**src/rtl/pipe_stall_seq.sv**
```systemverilog
// Pipeline stall/flush/halt sequencer: controls are combinational from state + hazard inputs, zero latency.
// No backpressure; stall dominates flush and halt, and HOLD defers halt until it completes.
module pipe_stall_seq #(
    parameter int HOLD_EXTRA = 1,
    parameter int CNT_W      = 16
) (
    input  logic             clk,
    input  logic             rst_n,
    input  logic             stall,
    input  logic             stall2,
    input  logic             c_adventure,
    input  logic             halt_req,
    output logic             PC_en,
    output logic             IFID_en,
    output logic             IFID_flush,
    output logic             IDEX_bubble,
    output logic             busy,
    output logic [CNT_W-1:0] stall_cycles,
    output logic [CNT_W-1:0] flush_count
);

    typedef enum logic [1:0] {
        ST_RUN  = 2'd0,
        ST_HOLD = 2'd1,
        ST_HALT = 2'd2
    } state_t;

    localparam logic [1:0] HCNT_INIT = 2'(HOLD_EXTRA - 1);

    state_t           r_state;
    state_t           w_state_nxt;
    logic [1:0]       r_hcnt;
    logic [1:0]       w_hcnt_nxt;
    logic [CNT_W-1:0] r_stall_cycles;
    logic [CNT_W-1:0] r_flush_count;

    always_ff @(posedge clk or negedge rst_n) begin
        if (!rst_n) begin
            r_state <= ST_RUN;
            r_hcnt  <= 2'd0;
        end else begin
            r_state <= w_state_nxt;
            r_hcnt  <= w_hcnt_nxt;
        end
    end

    always_comb begin
        w_state_nxt = r_state;
        w_hcnt_nxt  = r_hcnt;
        case (r_state)
            ST_RUN: begin
                if (stall) begin
                    if (stall2) begin
                        w_state_nxt = ST_HOLD;
                        w_hcnt_nxt  = HCNT_INIT;
                    end
                end else if (halt_req) begin
                    w_state_nxt = ST_HALT;
                end
            end
            ST_HOLD: begin
                if (r_hcnt == 2'd0) begin
                    w_state_nxt = ST_RUN;
                end else begin
                    w_hcnt_nxt = r_hcnt - 2'd1;
                end
            end
            ST_HALT: begin
                if (!halt_req) begin
                    w_state_nxt = ST_RUN;
                end
            end
            default: begin
                w_state_nxt = ST_RUN;
                w_hcnt_nxt  = 2'd0;
            end
        endcase
    end

    // Halt also suppresses a same-cycle flush: the branch is re-evaluated once fetch resumes.
    always_comb begin
        PC_en       = 1'b1;
        IFID_en     = 1'b1;
        IFID_flush  = 1'b0;
        IDEX_bubble = 1'b0;
        case (r_state)
            ST_RUN: begin
                if (stall || halt_req) begin
                    PC_en       = 1'b0;
                    IFID_en     = 1'b0;
                    IDEX_bubble = 1'b1;
                end else if (c_adventure) begin
                    IFID_flush = 1'b1;
                end
            end
            default: begin
                PC_en       = 1'b0;
                IFID_en     = 1'b0;
                IDEX_bubble = 1'b1;
            end
        endcase
    end

    assign busy = (r_state == ST_HOLD) || (r_state == ST_HALT);

    always_ff @(posedge clk or negedge rst_n) begin
        if (!rst_n) begin
            r_stall_cycles <= '0;
            r_flush_count  <= '0;
        end else begin
            if (!PC_en && (r_stall_cycles != {CNT_W{1'b1}})) begin
                r_stall_cycles <= r_stall_cycles + CNT_W'(1);
            end
            if (IFID_flush && (r_flush_count != {CNT_W{1'b1}})) begin
                r_flush_count <= r_flush_count + CNT_W'(1);
            end
        end
    end

    assign stall_cycles = r_stall_cycles;
    assign flush_count  = r_flush_count;

endmodule

```
**config.mk**
```make
export PLATFORM = ihp-sg13g2
export DESIGN_NAME = pipe_stall_seq
export DESIGN_NICKNAME = d
export VERILOG_FILES = /design/src/rtl/pipe_stall_seq.sv
export SDC_FILE = /design/constraint.sdc
export NUM_CORES = 1
export LEC_CHECK = 0
export BUFFER_PORTS_ARGS = -buffer_cell sg13g2_buf_2
export CORE_MARGIN = 35
export CORE_UTILIZATION = 27
export CTS_BUF_LIST = sg13g2_buf_8 sg13g2_buf_16
export CTS_CLUSTER_SIZE = 5
export DETAILED_ROUTE_END_ITERATION = 10
export PLACE_DENSITY = 0.43
export SLEW_MARGIN = 20
export SYNTH_ARGS = -nofsm -noshare
export SYNTH_HDL_FRONTEND = slang
export SYNTH_SLANG_ARGS = --single-unit
```
**constraint.sdc**
```tcl
create_clock -name clk -period 1.75 [get_ports clk]
set_input_delay 0.35 -clock clk [delete_from_list [all_inputs] [get_ports clk]]
set_output_delay 0.35 -clock clk [all_outputs]
set_load 0.05 [all_outputs]
```
======== Yosys cells after proc, flatten, opt, wreduce, memory -nomap -nowiden ========
Index checks and enable logic that the tools add are counted.
word-level totals
  flip-flop bits (word level) ............. 36
  latch bits .............................. 0
  bits in writable memories ............... 0
  bits in read-only memories .............. 0
  input bits .............................. 6
  output and inout bits ................... 37
  word-level logic and storage cells ...... 45
  memories kept ........................... 0
operators by class
  add/subtract/negate cells ............... 3
  multipliers ............................. 0
  div/mod/pow operators ................... 0
  $lt $le $gt $ge ......................... 0
  equality and inequality tests ........... 11
  shift-type cells ........................ 0
  muxes and demuxes ....................... 17
  bitwise operators ....................... 1
  reduce and logical (&&, ||, !) cells .... 9
operators by type and width
  kind                   number
  $add 16x1->16 const B  2
  $ne 16x16->1 const B   2
  $mux 2                 8
  $pmux 2 s3             2
  $ne 2x2->1 const B     5
  $reduce_and 4->1       2
  $mux 1                 7
  $ne 3x3->1 const B     2
  $logic_not 2->1        2
  $eq 2x1->1 const B     1
  $eq 2x2->1 const B     1
  $logic_and 1x1->1      2
  $logic_or 1x1->1       2
  $sub 2x1->2 const B    1
  $logic_not 1->1        1
  $not 1->1              1

======== Depth between registers and ports, before layout ========
Gate-level depths: netlist (run 1).
  depth after elaboration ................. 5
  depth in mapped cells ................... 7
  gate-level depth less buffers ........... 5

======== Least setup slack after synthesis (run 1) ========
No wires, ideal clock.
  kind .................................... input -> register
  start ................................... input stall
  end ..................................... register r_stall_cycles[14], in the netlist stall_cycles[14]
  data arrival time ....................... 1.754 ns
  slack ................................... -0.122 ns
  stages on the path ...................... 6
  buffers on the path ..................... 1
  cells stage by stage .................... nor4_2 > inv_1 > nand4_1 > buf_4 > nor3_1 > mux2_1
on the way
  cells in the longest elaborated chain, start to end .. 5
ends and longest elaborated chain
  what                  RTL line  RTL
  from (decl)           9         input logic stall,
  $logic_or 1x1->1      88        if (stall || halt_req) begin
  $mux 1                88
  $mux 1                86        case (r_state)
  $logic_not 1->1       111       if (!PC_en && (r_stall_cycles != {CNT_W{1'b1}})) begin
  $logic_and 1x1->1     111
  to (signal assigned)  112       r_stall_cycles <= r_stall_cycles + CNT_W'(1);
  to (decl)             34        logic [CNT_W-1:0] r_stall_cycles;
No other way between the ends.
A chain may end at the register's enable or synchronous reset.

======== Final worst setup path (run 1) ========
  start ................................... register r_state[0]
  end ..................................... output IFID_flush
on the way
  cells in the longest elaborated chain, start to end .. 2
ends and longest elaborated chain
  what                    RTL line  RTL
  from (decl)             30        state_t r_state;
  from (signal assigned)  42        r_state <= w_state_nxt;
  $logic_not 2->1         86
  $mux 1                  86
  to (decl)               15        output logic IFID_flush,
No other way between the ends.

==> run summary, run 1 <==
Clock transition at path regs - 30 ps
diode count - 0
final setup fails - 0
CTS tree - built
DP Area - 3550 sq um
most instantiated library cell after synthesis - dfrbpq_1
Seq pwr share - 0.544
fin crit period - 1610 ps
total power draw - 2.61 mW
TNS Setup - 0 ps
Power Internal - 1.86 mW
Worst Hold Slack - 289 ps
Num CTS Buffers - 9
Gate Count Post-Synth - 172
data arrival time of the worst path - 1260 ps
Max H-tree Level - 3
Final #Nets - 237
cts repair resizes - 0
synthesized cell area - 3150 sq um
Top-Level Pins - 43
Post-CTS Setup Repair Bufs - 0
Buffers on Ports - 42
Iter 0 DRT Violations - 13
Post-synth top cells - dfrbpq_1, a21oi_1, nor2_1
type of element capturing the critical path - output port
largest net degree at the start of global routing - 9
dpl ws - 156 ps
switching share of power - 0.286
Yosys warning count - 1
leakage - 467 nW
Rel. slew slack - 0.861
measured slew at the worst slew-check pin - 349 ps
pins over their fanout limit - 0
PwrDens - 689 nW/um^2
fillers - 734
non-filler cells, final - 233
synthesized net count - 178
Switch Pwr - 746 uW
WL/cell - 28.1 microns
share of cells above drive strength 1 - 0.236
syn avg cell area - 18.3 sq um
Seq/Total Area, Yosys - 0.559
max_cap viols - 0
Horiz. Die Dim - 178 microns
number of cells after detailed placement - 220
CTS Buffer Depth - 2
Max FO, Critical Path - 8
startpoint types - flip-flop
Synth Flop Type - dfrbpq_1
cts hold-fix bufs - 0
post-synthesis simple-gate area fraction - 0.249
Final Routed Wirelength - 6560 microns
status - finished clean
post-route ant nets - 0
DRC violations left - 0
Setup WS post-layout - 137 ps
final count of hold timing violations - 0
combinational share of power - 0.222
Max IR drop VDD - 8.05 mV
Die Footprint - 31,700 sq um
clock root cell - buf_8
vias post-DR - 1,356
Achievable Freq - 620 MHz
Hold Path Class - reg -> reg
antenna violations before repair - 0
Compound-Gate Fraction of Synth Area - 0.0713
Top Metal Used - Metal3
Slew Limit Fails - 0
period utilisation layout - 0.922
Vias/cell - 5.82
worst skew pair latency - 170 ps
Core ar. - 11,000 sq um
final HPWL from detailed placement - 5260 microns
synth top area cells - dfrbpq_1, a21oi_1, xor2_1, nor2_1, nor3_1
post-synthesis xor/xnor area fraction - 0.0598
Worst Path Required - 1400 ps
global route overflow - 0
n_taps - 0
Yosys cell types - 25
DR pass1 iterations - 4
FF+latch count, synth - 36
Area Growth Syn to Fin - 20.0%
RSZ-0062 raised after global routing - false
# rows - 27
first-pass GRT wire length - 9960 microns
Setup CP Type - reg -> out
Num Clock Sinks - 36
final core occ - 0.343
DIE HEIGHT - 178 microns
main combinational cell family by area after synthesis - simple AND/OR/NAND/NOR gates
routability congestion estimate - 0.517
Initial Utilization - 0.286
Synth area leader - dfrbpq_1
Metal4 WL - 0 microns
vias in the first global route - 1,435
area fraction of the dominant cell type after synthesis - 0.559
multiplexer area fraction after synthesis - 0.0230
Metal3 Routed Length - 3370 microns
clock skew - 2.02 ps
gr usage total - 0.0293
Clock Power Share - 0.234
fin area - 3780 sq um
wl on Metal2 - 3190 microns
## worst paths after layout
kind | from | to | slack (ps) | cells past startpoint
worst max-delay path | r_state[0] | IFID_flush | 140 | 4
worst min-delay path | r_hcnt[1] | r_hcnt[1] | 290 | 1
worst max register to register | r_state[0] | flush_count[12] | 330 | 5
worst min register to register | r_hcnt[1] | r_hcnt[1] | 290 | 1
max in group asynchronous | rst_n | flush_count[7] | 980 | 3
min in group asynchronous | rst_n | flush_count[13] | 390 | 1
## sequential cells by signal, summed over array words and instances, names as in the netlist
signal / count
flush_count: 16
stall_cycles: 16
r_hcnt: 2
r_state: 2
## area by class of cell
class                      count  area [sq um]  share of cell area
timing repair buffer          52           454               0.120
clock inverter                 4          21.8             0.00576
clock buffer                   9           212              0.0561
sequential                    36          1760               0.466
inverter                      11          61.7              0.0163
multi-input combinational    121          1270               0.336
## routing by layer
metal,track usage,vias to the layer above
Metal5,0,-
Metal4,0,0
Metal3,0.0554,0
Metal2,0.0624,602
Metal1,-,754
## power by group through the flow
| stage | Combinational, mW | Sequential, mW | Clock, mW |
|---|---|---|---|
| 5_1_grt | 0.621 | 1.44 | 0.669 |
| 3_3_place_gp | 0.591 | 1.43 | 0 |
| 3_5_place_dp | 0.594 | 1.43 | 0 |
| 6_report | 0.580 | 1.42 | 0.609 |
| 4_1_cts | 0.595 | 1.42 | 0.630 |
| 2_1_floorplan | 0.157 | 1.65 | 0 |
## critical path, cell delays in order, from the launching register on
cell and delay (ps):
dfrbpq_1 240, nor4_2 350, buf_1 200, and2_1 140, buf_2 160
## logic make-up (layout without fill, tap and decap cells)
group	after synthesis	count (layout)
multiplexers	4	4
flip-flops	36	36
AO/OA/AOI/OAI	24	24
AND/OR/NAND/NOR	80	80
buffers and inverters	15	76
XOR/XNOR	13	13
## cells in the final DEF, fill, tap and decap left out, types with 2 or more instances in the layout
cell and count:
a21o_1 2, a21oi_1 16, and2_1 7, and3_1 6
and4_1 5, buf_1 10, buf_2 42, buf_8 9
dfrbpq_1 36, inv_1 14, mux2_1 4, nand2_1 9
nand2b_1 7, nand3_1 7, nand4_1 6, nor2_1 13
nor2b_1 3, nor3_1 9, nor3_2 2, nor4_1 4
o21ai_1 6, xnor2_1 5, xor2_1 8
No activity file was read; power rests on OpenSTA's default activity.
==> inputs of run 2 (changes only) <==
--- a/config.mk
+++ b/config.mk
@@ -12,6 +12,7 @@
 export CTS_CLUSTER_SIZE = 5
 export DETAILED_ROUTE_END_ITERATION = 10
 export PLACE_DENSITY = 0.43
+export REMOVE_ABC_BUFFERS = 1
 export SLEW_MARGIN = 20
 export SYNTH_ARGS = -nofsm -noshare
 export SYNTH_HDL_FRONTEND = slang
==> run summary, run 2 (same netlist as run 1, synthesis figures left out) <==
status - finished clean
PwrDens - 690 nW/um^2 (about the same)
reg2reg setup slack - 430 ps (+100 ps)
share of cells above drive strength 1 - 0.232 (-0.00429)
type of element capturing the critical path - output port
DRC violations left - 0 (unchanged)
Final Routed Wirelength - 6520 microns (-0.53%)
startpoint types - flip-flop
R2R Path End - flush_count[12]
period utilisation layout - 0.872 (-0.0503)
critical path's slowest cell - nor4_2
Worst Path Buf+Inv - 2 (unchanged)
fin area - 3780 sq um (about the same)
fillers - 720 (-1.9%)
RSZ-0062 raised after global routing - false
Achievable Freq - 656 MHz (+5.8%)
Vias/cell - 5.88 (+0.96%)
Clock transition at path regs - 30 ps (about the same)
Post-CTS Setup Repair Bufs - 0 (unchanged)
delay of the slowest cell on the worst path - 280 ps (-70 ps)
cts repair resizes - 0 (unchanged)
Iter 0 DRT Violations - 26 (+13)
clock root cell - buf_8
CP Cell Sequence - nor4_2 -> buf_1 -> and2_1 -> buf_2
Num Clock Sinks - 36 (unchanged)
largest net degree at the start of global routing - 9 (unchanged)
Hold Path Class - reg -> reg
post-route ant nets - 0 (unchanged)
routability congestion estimate - 0.520 (+0.41%)
worst skew pair latency - 170 ps (about the same)
Slew Limit Fails - 0 (unchanged)
Horiz. Die Dim - 178 microns (unchanged)
vias post-DR - 1,369 (+0.96%)
Top Family by Delay on Critical Path - simple AND/OR/NAND/NOR gates
pins over their fanout limit - 0 (unchanged)
antenna violations before repair - 0 (unchanged)
final count of hold timing violations - 0 (unchanged)
Die Footprint - 31,700 sq um (unchanged)
Core ar. - 11,000 sq um (unchanged)
Worst Path Required - 1400 ps (about the same)
final setup fails - 0 (unchanged)
Max IR drop VDD - 6.96 mV (-14%)
Initial Utilization - 0.286 (unchanged)
CTS tree - built
Buffers on Ports - 42 (unchanged)
data arrival time of the worst path - 1180 ps (-80 ps)
Rel. slew slack - 0.882 (+0.0206)
most frequent cells in the layout - buf_2, dfrbpq_1, a21oi_1, inv_1, nor2_1
WL/cell - 28.0 microns (-0.53%)
gr usage total - 0.0292 (-0.000124)
first-pass GRT wire length - 9890 microns (-0.72%)
cts hold-fix bufs - 0 (unchanged)
RR Startpoint - r_state[0]
DIE HEIGHT - 178 microns (unchanged)
vias in the first global route - 1,465 (+2.1%)
startpoint of the worst hold path - stall_cycles[11]
final core occ - 0.343 (about the same)
# rows - 27 (unchanged)
Max H-tree Level - 3 (unchanged)
clock skew - 1.70 ps (-0.327 ps)
Max FO, Critical Path - 8 (unchanged)
DP Area - 3550 sq um (about the same)
DR pass1 iterations - 4 (unchanged)
commonest non-fill, non-tap cell in the layout - buf_2
Final #Nets - 237 (unchanged)
Num CTS Buffers - 9 (unchanged)
Setup CP Type - reg -> out
global route overflow - 0 (unchanged)
n_taps - 0 (unchanged)
fin crit period - 1530 ps (-88.1 ps)
diode count - 0 (unchanged)
CTS Buffer Depth - 2 (unchanged)
WHS Endpoint - stall_cycles[11]
final HPWL from detailed placement - 5220 microns (-0.81%)
Top-Level Pins - 43 (unchanged)
Area Growth Syn to Fin - 19.9% (about the same)
max_cap viols - 0 (unchanged)
leakage - 469 nW (+0.58%)
reg2reg path depth - 5 (unchanged)
measured slew at the worst slew-check pin - 297 ps (-51.6 ps)
WHS Path Cells - 1 (unchanged)
==> run 2: report_power, final <==
group	internal (mW)	switching [mW]
clock network	0.384	0.225
logic	0.171	0.411
registers	1.31	0.111
total	1.86	0.747
==> run 2: layout make-up <==
class | instances | area, sq um | share of cell area
timing repair buffer | 52 | 454 | 0.120
clock inverter | 4 | 21.8 | 0.00576
sequential | 36 | 1760 | 0.466
inverter | 11 | 59.9 | 0.0158
clock buffer | 9 | 212 | 0.0561
multi-input combinational | 121 | 1270 | 0.336
==> run 2: routing by layer <==
| layer | part of all wire | global-route usage | wire, microns | up-vias |
|---|---|---|---|---|
| Metal4 | 0.0023 | 0 | 15 | 0 |
| Metal2 | 0.47 | 0.0597 | 3060 | 617 |
| Metal5 | 0 | 0 | 0 | - |
| Metal1 | - | - | - | 750 |
| Metal3 | 0.53 | 0.0571 | 3450 | 2 |
==> run 2: worst max-delay path by stage <==
| stage | startpoint | to | slack (ps) | cells past startpoint |
|---|---|---|---|---|
| 2_1_floorplan | stall | stall_cycles[11] | -580 | 5 |
| 3_3_place_gp | stall | IFID_flush | 270 | 5 |
| 3_5_place_dp | stall | IFID_flush | 220 | 5 |
| 4_1_cts | r_state[0] | IFID_flush | 170 | 4 |
| 5_1_grt | r_state[0] | IFID_flush | 110 | 4 |
| 6_report | r_state[0] | IFID_flush | 220 | 4 |
==> run 2: metrics by stage <==
step,setup TNS (ps),hold WS [ps],power [mW],worst slack [ps],instances
after global placement,0,284,2.03,267,220
after floorplan,-11860,266,1.80,-584,168
final,0,283,2.61,225,233
after CTS,0,287,2.65,168,233
after global routing,0,303,2.73,114,233
after detailed placement,0,280,2.03,217,220
==> inputs of run 3 (changes only) <==
--- a/config.mk
+++ b/config.mk
@@ -7,11 +7,11 @@
 export LEC_CHECK = 0
 export BUFFER_PORTS_ARGS = -buffer_cell sg13g2_buf_2
 export CORE_MARGIN = 35
-export CORE_UTILIZATION = 27
+export CORE_UTILIZATION = 42
 export CTS_BUF_LIST = sg13g2_buf_8 sg13g2_buf_16
 export CTS_CLUSTER_SIZE = 5
 export DETAILED_ROUTE_END_ITERATION = 10
-export PLACE_DENSITY = 0.43
+export PLACE_DENSITY = 0.62
 export REMOVE_ABC_BUFFERS = 1
 export SLEW_MARGIN = 20
 export SYNTH_ARGS = -nofsm -noshare
==> constraint.sdc (replaced) <==
create_clock -name clk -period 1.5 [get_ports clk]
set_input_delay 0.3 -clock clk [delete_from_list [all_inputs] [get_ports clk]]
set_output_delay 0.3 -clock clk [all_outputs]
set_load 0.05 [all_outputs]
==> run summary, run 3 (same netlist as run 1, synthesis figures left out) <==
status - finished clean
Clock Power Share - 0.232 (-0.002)
largest net degree at the start of global routing - 9 (unchanged)
Core ar. - 7190 sq um (-35%)
Die Footprint - 24,500 sq um (-23%)
Area Growth Syn to Fin - 20.3%
period utilisation layout - 0.938
global route overflow - 0 (unchanged)
vias in the first global route - 1,415 (-3.4%)
Worst Path Required - 1200 ps (-200 ps)
Top-Level Pins - 43 (unchanged)
Clock transition at path regs - 30 ps (about the same)
Buffers on Ports - 42 (unchanged)
max_cap viols - 0 (unchanged)
type of element capturing the critical path - output port
most frequent cells in the layout - buf_2, dfrbpq_1, a21oi_1, inv_1, nor2_1
Max FO, Critical Path - 6 (-2)
final core occ - 0.528 (+0.185)
CTS tree - built
Max IR drop VDD - 3.74 mV (-46%)
clock root cell - buf_8
Setup CP Type - reg -> out
WL/cell - 26.4 microns (-5.6%)
first-pass GRT wire length - 9300 microns (-5.9%)
Num Clock Sinks - 36 (unchanged)
clock skew - 3.06 ps (+1.37 ps)
Horiz. Die Dim - 157 microns (-12%)
Initial Utilization - 0.439 (+0.153)
antenna violations before repair - 0 (unchanged)
DRC violations left - 0 (unchanged)
diode count - 0 (unchanged)
DR pass1 iterations - 4 (unchanged)
leakage - 232 nW (-51%)
post-route ant nets - 0 (unchanged)
cts hold-fix bufs - 0 (unchanged)
Achievable Freq - 710 MHz
PwrDens - 801 nW/um^2 (+16%)
Vias/cell - 5.86 (-0.21%)
gr usage total - 0.0350 (+0.00581)
routability congestion estimate - 0.529 (+1.9%)
commonest non-fill, non-tap cell in the layout - buf_2
Hold Path Class - reg -> reg
Multi-input gate area - 1270 sq um (unchanged)
switching share of power - 0.284 (-0.00189)
CTS Buffer Depth - 2 (unchanged)
Rel. slew slack - 0.889 (+0.00789)
fin crit period - 1410 ps
cts repair resizes - 0 (unchanged)
measured slew at the worst slew-check pin - 277 ps (-19.8 ps)
vias post-DR - 1,372 (+0.22%)
Switch Pwr - 863 uW (+16%)
Seq pwr share - 0.544 (about the same)
Num CTS Buffers - 9 (unchanged)
Final #Nets - 238 (+0.42%)
Max H-tree Level - 3 (unchanged)
startpoint types - flip-flop
fillers - 409 (-43%)
combinational share of power - 0.225 (+0.002)
DIE HEIGHT - 157 microns (-12%)
Final Routed Wirelength - 6190 microns (-5.2%)
final HPWL from detailed placement - 4940 microns (-5.4%)
n_taps - 0 (unchanged)
Sequential cell area - 1760 sq um (unchanged)
Iter 0 DRT Violations - 93 (+260%)
worst skew pair latency - 170 ps (about the same)
data arrival time of the worst path - 1110 ps (-70 ps)
Power Internal - 2.17 mW (+17%)
share of cells above drive strength 1 - 0.239 (+0.00756)
final setup fails - 0 (unchanged)
Slew Limit Fails - 0 (unchanged)
pins over their fanout limit - 0 (unchanged)
RSZ-0062 raised after global routing - false
final count of hold timing violations - 0 (unchanged)
total power draw - 3.04 mW (+16%)
Post-CTS Setup Repair Bufs - 0 (unchanged)
# rows - 22 (-19%)
run 3: cell count changes in the layout (fill, tap and decap cells not counted), sizes merged:
cell and delta:
buf +1
run 3: layout make-up:
class	instances	area share
Clock buffer	9	0.0560
Inverter	11	0.0158
Sequential cell	36	0.465
Timing Repair Buffer	53	0.122
Clock inverter	4	0.00574
Multi-Input combinational cell	121	0.335
run 3: final timing paths:
kind	from	to	slack [ps]	depth (start not counted)
worst min-delay path	r_hcnt[1]	r_hcnt[1]	290	1
max in group asynchronous	rst_n	flush_count[5]	850	2
worst max-delay path	r_state[1]	IFID_flush	90	4
worst max register to register	r_state[1]	flush_count[10]	220	5
worst min register to register	r_hcnt[1]	r_hcnt[1]	290	1
min in group asynchronous	rst_n	flush_count[11]	350	1
run 3: power groups by stage:
stage	clock, mW	sequential [mW]	combinational [mW]
global placement	0	1.65	0.688
global route	0.759	1.67	0.739
detailed placement	0	1.66	0.700
CTS	0.724	1.65	0.701
floorplan	0	1.93	0.177
finish	0.704	1.65	0.682
run 3: metrics by stage:
stage	TNS [ps]	std cells	hold slack (ps)	setup slack, ps	cell area (sq um)
after floorplan	-18310	168	266	-784	3090
after global placement	0	221	276	153	3560
after detailed placement	0	221	282	86.1	3560
after CTS	0	234	282	40.2	3790
after global routing	0	234	285	12.2	3790
final	0	234	288	92.5	3790
run 3: critical path, stage by stage, from the launching register on:
cell      delay (ps)
dfrbpq_1         220
nor4_2           260
buf_2            170
and2_1           130
buf_2            160
run 3: metal layers:
metal / GRT usage / vias up / part of all wire / wire (microns)
Metal1: - / 747 / - / -
Metal2: 0.0814 / 603 / 0.50 / 3100
Metal3: 0.0607 / 22 / 0.48 / 2960
Metal4: 0 / 0 / 0.019 / 118
Metal5: 0 / - / 0 / 0
